--- src/rtl/seq_det_pkg.sv ---
`default_nettype none
// ==========================================================================
// seq_det_pkg : shared constants, state encoding and length clamp
// Rev 1.0
// ==========================================================================
package seq_det_pkg;

  localparam int DEF_MAX_LEN = 8;
  localparam int DEF_CNT_W   = 16;

  typedef enum logic {
    ST_UNCFG = 1'b0,
    ST_RUN   = 1'b1
  } state_t;

  // A zero length means a single-bit pattern; over-long lengths use the full register.
  function automatic int clamp_len(input int len, input int max_len);
    if (len <= 0) return 1;
    if (len > max_len) return max_len;
    return len;
  endfunction

endpackage
`default_nettype wire

--- src/rtl/seq_detector_param_sat_counter.sv ---
`default_nettype none
// ==========================================================================
// sat_counter : saturating up-counter, clear has priority over increment
// Rev 1.0
// ==========================================================================
module sat_counter #(
  parameter int W = 16
) (
  input  logic         clk,
  input  logic         rst,
  input  logic         inc,
  input  logic         clr,
  output logic [W-1:0] q
);

  logic [W-1:0] r_q;

  always_ff @(posedge clk or negedge rst) begin
    if (!rst) begin
      r_q <= '0;
    end else if (clr) begin
      r_q <= '0;
    end else if (inc && (r_q != '1)) begin
      r_q <= r_q + W'(1);
    end
  end

  assign q = r_q;

endmodule
`default_nettype wire

--- src/rtl/seq_detector_param.sv ---
`default_nettype none
// ==========================================================================
// seq_detector_param : runtime-programmable Mealy serial pattern detector
// Rev 1.0
// ==========================================================================
module seq_detector_param
  import seq_det_pkg::*;
#(
  parameter int MAX_LEN = DEF_MAX_LEN,
  parameter int LEN_W   = 4,
  parameter int CNT_W   = DEF_CNT_W
) (
  input  logic               clk,
  input  logic               rst,
  input  logic               din,
  input  logic               valid,
  input  logic               cfg_load,
  input  logic [MAX_LEN-1:0] pattern,
  input  logic [LEN_W-1:0]   pat_len,
  input  logic               overlap,
  input  logic               cnt_clr,
  output logic               seq_det,
  output logic               seq_det_q,
  output logic [CNT_W-1:0]   match_count,
  output logic               cfg_valid
);

  state_t             r_state;
  logic [MAX_LEN-1:0] r_pattern;
  logic [LEN_W-1:0]   r_len;
  logic               r_overlap;
  logic [MAX_LEN-1:0] r_hist;
  logic [LEN_W-1:0]   r_fill;
  logic               r_seq_det_q;

  logic [MAX_LEN-1:0] w_shift;
  logic [MAX_LEN-1:0] w_mask;
  logic               w_fill_ok;
  logic               w_seq_det;

  assign w_shift = {r_hist[MAX_LEN-2:0], din};

  always_comb begin
    w_mask = '0;
    for (int i = 0; i < MAX_LEN; i++) begin
      w_mask[i] = (LEN_W'(i) < r_len);
    end
  end

  // Enough history has been seen once fill reaches len-1; the current din completes it.
  assign w_fill_ok = (r_len == '0) || (r_fill >= (r_len - LEN_W'(1)));

  assign w_seq_det = (r_state == ST_RUN) && valid && !cfg_load && w_fill_ok &&
                     (((w_shift ^ r_pattern) & w_mask) == '0);

  always_ff @(posedge clk or negedge rst) begin
    if (!rst) begin
      r_state     <= ST_UNCFG;
      r_pattern   <= '0;
      r_len       <= '0;
      r_overlap   <= 1'b0;
      r_hist      <= '0;
      r_fill      <= '0;
      r_seq_det_q <= 1'b0;
    end else begin
      r_seq_det_q <= w_seq_det;
      case (r_state)
        ST_UNCFG: begin
          if (cfg_load) r_state <= ST_RUN;
        end
        ST_RUN: begin
          if (!cfg_load && valid) begin
            if (w_seq_det && !r_overlap) begin
              r_hist <= '0;
              r_fill <= '0;
            end else begin
              r_hist <= w_shift;
              if (r_fill != LEN_W'(MAX_LEN)) r_fill <= r_fill + LEN_W'(1);
            end
          end
        end
        default: r_state <= ST_UNCFG;
      endcase
      if (cfg_load) begin
        r_state   <= ST_RUN;
        r_pattern <= pattern;
        r_len     <= LEN_W'(clamp_len(int'(pat_len), MAX_LEN));
        r_overlap <= overlap;
        r_hist    <= '0;
        r_fill    <= '0;
      end
    end
  end

  sat_counter #(
    .W (CNT_W)
  ) u_cnt (
    .clk (clk),
    .rst (rst),
    .inc (w_seq_det),
    .clr (cnt_clr),
    .q   (match_count)
  );

  assign seq_det   = w_seq_det;
  assign seq_det_q = r_seq_det_q;
  assign cfg_valid = (r_state == ST_RUN);

endmodule
`default_nettype wire
--- config.mk ---
export PLATFORM = ihp-sg13g2
export DESIGN_NAME = seq_detector_param
export DESIGN_NICKNAME = d
export VERILOG_FILES = /design/src/rtl/seq_det_pkg.sv /design/src/rtl/seq_detector_param_sat_counter.sv /design/src/rtl/seq_detector_param.sv
export SDC_FILE = /design/constraint.sdc
export NUM_CORES = 1
export LEC_CHECK = 0
export BUFFER_PORTS_ARGS = -buffer_cell sg13g2_buf_2
export CORE_MARGIN = 25
export CORE_UTILIZATION = 60
export DETAILED_ROUTE_END_ITERATION = 6
export GPL_TIMING_DRIVEN = 0
export PLACE_DENSITY = 0.89
export SLEW_MARGIN = 20
export SYNTH_ARGS = -nofsm -noshare
export SYNTH_HDL_FRONTEND = slang
export SYNTH_HIERARCHICAL = 1
export SYNTH_SLANG_ARGS = --single-unit
--- constraint.sdc ---
create_clock -name clk -period 3.7 [get_ports clk]
set_clock_uncertainty 0.15 [all_clocks]
set_input_delay 1.11 -clock clk [delete_from_list [all_inputs] [get_ports clk]]
set_output_delay 1.11 -clock clk [all_outputs]
set_load 0.02 [all_outputs]
==> results of run 1 <==
cell families (layout without fill, tap and decap cells):
| logic type | count (synthesis) | after routing | share of synthesized area [%] |
|---|---|---|---|
| DFF | 42 | 42 | 52.9 |
| buffers and inverters | 26 | 89 | 4.29 |
| and+or+nand+nor | 96 | 96 | 22.9 |
| xor gates and xnor gates | 8 | 8 | 2.99 |
| muxes | 10 | 10 | 4.67 |
| AOI/OAI and AO/OA | 51 | 51 | 12.2 |
sequential cells by signal, summed over array words and instances (netlist names):
register / flops
cfg_valid: 1
r_fill: 4
r_hist: 7
r_len: 4
r_overlap: 1
r_pattern: 8
seq_det_q: 1
u_cnt/q: 16
report_power, final:
| part | internal [mW] | total, mW | switching [mW] |
|---|---|---|---|
| logic | 0.0303 | 0.0659 | 0.0355 |
| registers | 0.631 | 0.644 | 0.0135 |
| clock network | 0.0942 | 0.197 | 0.103 |
| total | 0.755 | 0.907 | 0.152 |
cell usage after synthesis, drive strengths merged:
cell and number:
nor3 15, dfrbpq 42, a221oi 1, nand2 25, and3 4, buf 5, nor4 3, or2 4
nand2b 1, a21o 1, a21oi 23, xnor2 6, nand3 10, inv 21, mux2 10, nand4 6
nand3b 1, and2 1, xor2 2, or4 1, a22oi 2, nor2b 9, and4 4, o21ai 24
nor2 12
metal layers:
| metal | global-route usage (%) | part of all wire (%) | vias up |
|---|---|---|---|
| Metal1 | - | - | 970 |
| Metal2 | 16.2 | 54 | 835 |
| Metal4 | 0 | 2.3 | 0 |
| Metal5 | 0 | 0 | - |
| Metal3 | 9.02 | 44 | 24 |
worst register-to-register path: stages, from the launching register on:
cell and delay (ns):
dfrbpq_1 0.25, nor2_2 0.10, a21oi_1 0.07, or4_1 0.21, nor4_2 0.12, and3_1 0.25
nand3_1 0.25, nor4_2 0.34, and3_1 0.22, mux2_1 0.17
path summary, 6_finish.rpt:
path	depth (start not counted)	to	slack [ns]
max in group asynchronous	3	r_hist[0]	1.91
setup / recovery	6	seq_det	0.48
setup reg to reg	9	u_cnt/q[13]	1.45
hold / removal	2	r_hist[6]	0.16
hold reg to reg	2	r_hist[6]	0.16
min in group asynchronous	2	r_len[2]	1.09
per-stage QoR:
stage / power (mW) / instances / util [%]
2_1_floorplan: 0.688 / 233 / -
3_3_place_gp: 0.710 / 270 / 70.1
3_5_place_dp: 0.717 / 281 / 71.4
4_1_cts: 0.911 / 296 / 74.2
5_1_grt: 0.940 / 296 / 74.2
6_report: 0.907 / 296 / 74.2
cells in the final DEF, fill, tap and decap left out, types with 2 or more instances in the layout:
cell type  instances
a21oi_1           23
a22oi_1            2
and3_1             4
and4_1             4
buf_1             15
buf_2             37
buf_4              9
dfrbpq_1          42
inv_1             27
mux2_1            10
nand2_1           25
nand3_1           10
nand4_1            6
nor2_1            11
nor2b_1            9
nor3_1            15
nor4_2             2
o21ai_1           24
or2_1              4
xnor2_1            6
xor2_1             2
final cells by class:
cell class | count | area [um^2]
inverter | 21 | 114
clock inverter | 6 | 32.7
buffer | 5 | 52.6
timing repair buffer | 48 | 415
clock buffer | 9 | 131
multi-input combinational | 165 | 1660
fill | 263 | 1560
sequential | 42 | 2060
==> flow_metrics.env, run 1 <==
export IMPL_status="finished clean"
export IMPL_tightest_slew_ns=0.373
export IMPL_place_ws_ns=0.483
export IMPL_metal2_length_um=3890
export IMPL_arrival_ns=1.96
export IMPL_ys_seq_area_share_pct=52.9
export IMPL_fmax_mhz=311
export IMPL_syn_avg_cell_area_um2=16.7
export IMPL_cts_sinks=42
export IMPL_grt_usage_pct=6.09
export IMPL_critPathTopFamily="simple AND/OR/NAND/NOR gates"
export IMPL_grt_pass1_vias=1821
export IMPL_io_buffers=37
export IMPL_ctsResizeCount=0
export IMPL_routed_wl_um=7240
export IMPL_antenna_found_initial=0
export IMPL_cts_buffers=9
export IMPL_hp_start="r_hist[6]"
export IMPL_yosysTopAreaCell="dfrbpq_1"
export IMPL_synthesis_instances=233
export IMPL_max_clock_path_buffers=2
export IMPL_leakagePower_nw=123
export IMPL_core_area_um2=6020
export IMPL_cellPowerDensity_nw_per_um2=203
export IMPL_die_area_um2=17000
export IMPL_yosysWarnings=4
export IMPL_path_clk_slew_ns=0.05
export IMPL_area_growth_pct=14.9
export IMPL_required_ns=2.44
export IMPL_slew_violations=0
export IMPL_setup_violations=0
export IMPL_grt_max_degree=9
export IMPL_yosysUniqueCellTypes=28
export IMPL_drc=0
export IMPL_hold_buffers=0
export IMPL_path_max_fanout=7
export IMPL_peakVddDrop_mv=2.08
export IMPL_via_count=1829
export IMPL_end_kind="output pin"
export IMPL_cpMostUsedCell="buf_2"
export IMPL_cts_tree="built"
export IMPL_taps=0
export IMPL_drive_gt1_share_pct=16.9
export IMPL_drtAntennaViolNets=0
export IMPL_drt_initial_drc_count=159
export IMPL_wire_per_inst_um=24.4
export IMPL_drt_first_pass_iters=4
export IMPL_path_buf_inv=2
export IMPL_r2r_start="r_len[2]"
export IMPL_critPathMaxStageDelay_ns=0.25
export IMPL_hp_class="flip-flop to flip-flop"
export IMPL_setup_tns_ns=0
export IMPL_timing_final_crit_period_ns=3.22
export IMPL_chipWidth_um=131
export IMPL_finalHoldViolCount=0
export IMPL_synth_area_leaders="dfrbpq_1, o21ai_1, a21oi_1"
export IMPL_timing_final_crit_share_pct=86.9
export IMPL_ios=38
export IMPL_post_cts_setup_buffer_count=0
export IMPL_via_per_inst=6.18
export IMPL_insertion_delay_ns=0.23
export IMPL_wl_metal4_um=166
export IMPL_dp_hpwl_um=5730
export IMPL_fin_nets=311
export IMPL_die_h_um=131
export IMPL_drv_fanout=0
export IMPL_start_util_pct=64.5
export IMPL_path_cells="buf_2, nand2_1, or4_1, nor4_2, and3_1, buf_2"
export IMPL_place_gp_congestion=0.481
export IMPL_syn_cell_area_um2=3890
export IMPL_grt_ovfl_total=0
export IMPL_grt_pass1_wl_um=11700
export IMPL_critPathSlowestCell="and3_1"
export IMPL_route_metal3_wl_um=3180
export IMPL_hold_ws_ns=0.157
export IMPL_synth_seq_cells=42
export IMPL_drv_cap=0
export IMPL_timing_final_ws_setup_ns=0.483
export IMPL_antennaDiodeCount=0
export IMPL_final_area_um2=4470
export IMPL_grt_setup_unrepaired="false"
export IMPL_h_tree_depth=3
export IMPL_synth_top_area_share_pct=52.9
export IMPL_synth_nets=252
export IMPL_worstSetupPathType="input pin to output pin"
export IMPL_cp_start_kind="input pin"
export IMPL_max_slew_margin_rel_pct=85.1
export IMPL_cts_root_buf="buf_4"
export IMPL_dpl_cell_area_um2=4300
export IMPL_crit_start="valid"
export IMPL_fp_row_count=20
(Power assumes the default switching activity.)
==> inputs of run 2 (changes only) <==
--- a/config.mk
+++ b/config.mk
@@ -9,5 +9,6 @@
 export CORE_MARGIN = 25
-export CORE_UTILIZATION = 60
+export CORE_UTILIZATION = 61
 export DETAILED_ROUTE_END_ITERATION = 6
 export GPL_TIMING_DRIVEN = 0
+export HOLD_SLACK_MARGIN = 0.05
 export PLACE_DENSITY = 0.89
@@ -16,3 +17,2 @@
 export SYNTH_HDL_FRONTEND = slang
-export SYNTH_HIERARCHICAL = 1
 export SYNTH_SLANG_ARGS = --single-unit
--- a/constraint.sdc
+++ b/constraint.sdc
@@ -4,2 +4,2 @@
 set_output_delay 1.11 -clock clk [all_outputs]
-set_load 0.02 [all_outputs]
+set_load 0.005 [all_outputs]
==> flow_metrics.env, run 2 <==
export IMPL_die_h_um=134
export IMPL_p_sw_mw=0.159
export IMPL_grt_setup_unrepaired="false"
export IMPL_reg2regPathDepth=11
export IMPL_drc=0
export IMPL_largest_reg_flops=16
export IMPL_cts_root_buf="buf_4"
export IMPL_place_ws_ns=0.217
export IMPL_hp_class="flip-flop to flip-flop"
export IMPL_dp_hpwl_um=6230
export IMPL_drt_initial_drc_count=189
export IMPL_drv_cap=0
export IMPL_antenna_found_initial=0
export IMPL_antennaDiodeCount=0
export IMPL_worstSetupPathType="input pin to output pin"
export IMPL_routed_wl_um=7760
export IMPL_path_cells="buf_2, xnor2_1, o21ai_1, a221oi_1, nor3_1, buf_2, buf_1, nor2_1, buf_2"
export IMPL_syn_avg_cell_area_um2=16.9
export IMPL_tightest_slew_ns=0.344
export IMPL_grt_ovfl_total=0
export IMPL_max_slew_margin_rel_pct=86.3
export IMPL_pwr_share_clk_pct=20.9
export IMPL_start_util_pct=64.6
export IMPL_synthesis_instances=252
export IMPL_peakVddDrop_mv=2.91
export IMPL_ios=38
export IMPL_r2r_slack_ns=1.72
export IMPL_synth_seq_cells=42
export IMPL_hold_end="r_hist[6]"
export IMPL_synth_area_leaders="dfrbpq_1, mux2_1, nand2_1"
export IMPL_critPathMaxStageDelay_ns=0.22
export IMPL_post_cts_setup_buffer_count=0
export IMPL_synth_top_area_share_pct=48.3
export IMPL_drive_gt1_share_pct=17.9
export IMPL_critPathSlowestCell="nor2_1"
export IMPL_die_area_um2=17800
export IMPL_grt_pass1_wl_um=12900
export IMPL_drtAntennaViolNets=0
export IMPL_yosysTopAreaCell="dfrbpq_1"
export IMPL_switching_share_pct=17.2
export IMPL_timing_final_crit_period_ns=3.49
export IMPL_drv_fanout=0
export IMPL_cts_buffers=9
export IMPL_path_clk_slew_ns=0.04
export IMPL_yosysWarnings=1
export IMPL_final_common_cell="dfrbpq_1"
export IMPL_hold_buffers=0
export IMPL_via_count=2012
export IMPL_taps=0
export IMPL_final_cell_mix="dfrbpq_1, buf_2, nand2_1"
export IMPL_synthMostInstantiatedCell="dfrbpq_1"
export IMPL_ctsResizeCount=0
export IMPL_cts_tree="built"
export IMPL_required_ns=2.44
export IMPL_io_buffers=35
export IMPL_chipWidth_um=134
export IMPL_slew_violations=0
export IMPL_timing_final_ws_setup_ns=0.207
export IMPL_r2r_start="r_len[1]"
export IMPL_timing_rr_end="r_hist[3]"
export IMPL_insertion_delay_ns=0.23
export IMPL_core_area_um2=6590
export IMPL_p_int_mw=0.765
export IMPL_synth_nets=271
export IMPL_fp_row_count=21
export IMPL_yosysUniqueCellTypes=32
export IMPL_synth_ff_type="dfrbpq_1"
export IMPL_ys_seq_area_share_pct=48.3
export IMPL_via_per_inst=6.31
export IMPL_max_clock_path_buffers=2
export IMPL_cts_sinks=42
export IMPL_whs_path_depth=2
export IMPL_end_kind="output pin"
export IMPL_place_gp_congestion=0.508
export IMPL_grt_pass1_vias=2016
export IMPL_p_seq_share_pct=69.3
export IMPL_timing_final_crit_share_pct=94.4
export IMPL_grt_max_degree=9
export IMPL_pwr_share_comb_pct=9.8
export IMPL_arrival_ns=2.23
export IMPL_drt_first_pass_iters=5
export IMPL_finalHoldViolCount=0
export IMPL_h_tree_depth=3
export IMPL_cp_start_kind="input pin"
export IMPL_path_max_fanout=8
export IMPL_grt_usage_pct=6.37
export IMPL_fin_nets=334
export IMPL_fmax_mhz=286
export IMPL_area_growth_pct=14.2
export IMPL_wire_per_inst_um=24.3
export IMPL_hp_start="r_hist[6]"
export IMPL_cpMostUsedCell="buf_2"
export IMPL_setup_violations=0
export IMPL_status="finished clean"
export IMPL_leakagePower_nw=135
export IMPL_cellPowerDensity_nw_per_um2=190
export IMPL_syn_cell_area_um2=4260
export IMPL_synthTopCellsByCount="dfrbpq_1, nand2_1, o21ai_1"
export IMPL_setup_tns_ns=0
==> run 2: cell types whose count changed in the layout (fill, tap and decap cells not counted), moves of 5 or more <==
cell and change:
a21oi_1 -7, inv_1 -8, nor2_1 +5, nand4_1 -5
buf_1 +7, nand3_1 -5, nand3b_1 +8, mux2_1 +8
==> run 2: area by class of cell <==
| cell class | count | area (um^2) |
|---|---|---|
| plain buffers | 10 | 107 |
| clock buffers | 9 | 131 |
| clock inverters | 6 | 32.7 |
| fillers | 294 | 1730 |
| inverters | 13 | 70.8 |
| multi-input cells | 187 | 2020 |
| flip-flops and latches | 42 | 2060 |
| repair buffers | 52 | 441 |
==> run 2: worst max-delay path: cells and delay by family <==
kind	cells	cell delay [ns]
AO/OA/AOI/OAI	2	0.24
buffers and inverters	4	0.45
XOR/XNOR	1	0.10
AND/OR/NAND/NOR	2	0.32
==> run 2: cells by family (layout without fill, tap and decap cells) <==
logic type / Yosys count / count (layout) / share of synthesized area (%)
muxes: 18 / 18 / 7.67
AOI/OAI and AO/OA: 43 / 43 / 9.80
and+or+nand+nor: 116 / 116 / 26.6
xor gates and xnor gates: 10 / 10 / 3.41
DFF: 42 / 42 / 48.3
buffers and inverters: 23 / 90 / 4.18
==> run 2: worst max path at each step <==
stage	cells after the start	slack (ns)	startpoint	end
after floorplan	5	0.65	cfg_load	seq_det
after global placement	7	0.28	valid	seq_det
after detailed placement	7	0.22	valid	seq_det
after CTS	7	0.21	valid	seq_det
after global routing	7	0.11	valid	seq_det
final	9	0.21	din	seq_det
==> run 2: power by group through the flow <==
stage / clock network [mW] / registers (mW) / logic (mW)
after floorplan: 0 / 0.645 / 0.0597
after global placement: 0 / 0.647 / 0.0817
after detailed placement: 0 / 0.648 / 0.0902
after CTS: 0.197 / 0.640 / 0.0907
after global routing: 0.216 / 0.641 / 0.101
final: 0.193 / 0.640 / 0.0908
==> run 2: metal layers <==
layer / GRT usage [%] / share of wire (%) / routed length (um) / vias up
Metal5: 0 / 0 / 0 / -
Metal4: 0 / 3.2 / 246 / 0
Metal3: 9.68 / 44 / 3380 / 55
Metal2: 16.6 / 53 / 4140 / 912
Metal1: - / - / - / 1045
==> run 2: metrics by stage <==
step           hold WS (ns)  util, %  cell area (um^2)  instances  power, mW
2_1_floorplan         0.122        -              4260        252      0.705
3_3_place_gp          0.133     69.4              4570        287      0.729
3_5_place_dp          0.137     71.3              4700        304      0.738
4_1_cts               0.149     73.7              4860        319      0.928
5_1_grt               0.167     73.7              4860        319      0.958
6_report              0.147     73.7              4860        319      0.924
==> inputs of run 3 (changes only) <==
- CORE_MARGIN: 25 -> 20
==> flow_metrics.env, run 3 (synthesis gave the netlist of run 2 again) <==
export IMPL_r2r_slack_ns=1.72
export IMPL_hp_class="flip-flop to flip-flop"
export IMPL_reg2regPathDepth=11
export IMPL_drt_first_pass_iters=4
export IMPL_antenna_found_initial=0
export IMPL_via_per_inst=6.25
export IMPL_required_ns=2.44
export IMPL_io_buffers=35
export IMPL_dp_hpwl_um=5980
export IMPL_cp_depth=9
export IMPL_final_cell_mix="dfrbpq_1, buf_2, nand2_1"
export IMPL_cts_tree="built"
export IMPL_worstSetupPathType="input pin to output pin"
export IMPL_path_max_fanout=8
export IMPL_final_common_cell="dfrbpq_1"
export IMPL_fp_row_count=21
export IMPL_grt_pass1_wl_um=12200
export IMPL_drtAntennaViolNets=0
export IMPL_finalHoldViolCount=0
export IMPL_cts_root_buf="buf_4"
export IMPL_p_sw_mw=0.164
export IMPL_switching_share_pct=17.7
export IMPL_path_clk_slew_ns=0.04
export IMPL_setup_violations=0
export IMPL_path_buf_inv=4
export IMPL_setup_tns_ns=0
export IMPL_timing_final_ws_setup_ns=0.183
export IMPL_dpl_cell_area_um2=4690
export IMPL_hold_ws_ns=0.151
export IMPL_pwr_share_comb_pct=9.8
export IMPL_h_tree_depth=3
export IMPL_total_power_mw=0.929
export IMPL_critPathSlowestCell="nor2_1"
export IMPL_cts_sinks=42
export IMPL_area_growth_pct=14.0
export IMPL_drv_cap=0
export IMPL_tightest_slew_ns=0.334
export IMPL_timing_final_crit_period_ns=3.52
export IMPL_die_area_um2=15300
export IMPL_via_count=1989
export IMPL_end_kind="output pin"
export IMPL_largest_reg_flops=16
export IMPL_p_int_mw=0.765
export IMPL_max_clock_path_buffers=2
export IMPL_antennaDiodeCount=0
export IMPL_status="finished clean"
export IMPL_fmax_mhz=284
export IMPL_r2r_start="r_len[1]"
export IMPL_crit_end="seq_det"
export IMPL_timing_rr_end="r_hist[3]"
export IMPL_critPathTopFamily="buffers and inverters"
export IMPL_place_ws_ns=0.178
export IMPL_finalNonFillerCells=318
export IMPL_leakagePower_nw=132
export IMPL_insertion_delay_ns=0.22
export IMPL_critPathMaxStageDelay_ns=0.24
export IMPL_start_util_pct=64.6
export IMPL_placed_cells=303
export IMPL_drc=0
export IMPL_wire_per_inst_um=24.0
export IMPL_grt_setup_unrepaired="false"
export IMPL_drt_initial_drc_count=113
export IMPL_grt_ovfl_total=0
export IMPL_cpMostUsedCell="buf_2"
export IMPL_chipWidth_um=124
export IMPL_crit_start="din"
export IMPL_arrival_ns=2.26
export IMPL_place_gp_congestion=0.524
export IMPL_max_slew_margin_rel_pct=86.7
export IMPL_cp_start_kind="input pin"
export IMPL_slew_violations=0
export IMPL_cts_buffers=9
export IMPL_fin_nets=333
export IMPL_final_core_util_pct=73.6
export IMPL_drive_gt1_share_pct=17.9
export IMPL_final_area_um2=4850
export IMPL_hold_buffers=0
export IMPL_p_seq_share_pct=68.9
export IMPL_peakVddDrop_mv=1.42
export IMPL_core_area_um2=6590
export IMPL_taps=0
export IMPL_grt_pass1_vias=1986
export IMPL_drv_fanout=0
export IMPL_post_cts_setup_buffer_count=0
export IMPL_timing_final_crit_share_pct=95.1
export IMPL_cellPowerDensity_nw_per_um2=191
export IMPL_path_cells="buf_2, xnor2_1, o21ai_1, a221oi_1, nor3_1, buf_2, buf_1, nor2_1, buf_2"
export IMPL_pwr_share_clk_pct=21.4
export IMPL_ios=38
export IMPL_grt_max_degree=9
export IMPL_die_h_um=124
export IMPL_ctsResizeCount=0
export IMPL_routed_wl_um=7620
export IMPL_grt_usage_pct=6.96
[run 3: metal layers]
metal	up-vias	part of all wire (%)	routed length (um)	GRT usage, %
Metal5	-	0	0	0
Metal1	1040	-	-	-
Metal4	0	3.9	294	0.0612
Metal3	50	43	3280	10.5
Metal2	899	53	4040	18.2
[run 3: area by class of cell]
cell class | instances | area, um^2
plain buffers | 10 | 107
clock inverters | 6 | 32.7
inverters | 13 | 70.8
repair buffers | 51 | 434
clock buffers | 9 | 131
fillers | 309 | 1740
flip-flops and latches | 42 | 2060
multi-input cells | 187 | 2020
[run 3: how the worst min path moves through the flow]
stage / cells past startpoint / start / slack, ns / to
global placement: 2 / r_hist[6] / 0.13 / r_hist[6]
global route: 2 / r_hist[2] / 0.19 / r_hist[2]
detailed placement: 2 / r_hist[6] / 0.15 / r_hist[6]
floorplan: 2 / r_hist[6] / 0.12 / r_hist[6]
finish: 2 / r_hist[6] / 0.15 / r_hist[6]
CTS: 2 / r_hist[6] / 0.16 / r_hist[6]
[run 3: power groups by stage]
stage | Sequential [mW] | Combinational (mW) | Clock (mW)
3_3_place_gp | 0.647 | 0.0817 | 0
6_report | 0.640 | 0.0909 | 0.199
5_1_grt | 0.641 | 0.0989 | 0.215
4_1_cts | 0.640 | 0.0902 | 0.201
2_1_floorplan | 0.645 | 0.0597 | 0
3_5_place_dp | 0.647 | 0.0900 | 0
[run 3: tightest hold or removal path, stage by stage, from the launching register on]
cell      delay (ns)
dfrbpq_1        0.19
nand2_1         0.04
o21ai_1         0.04
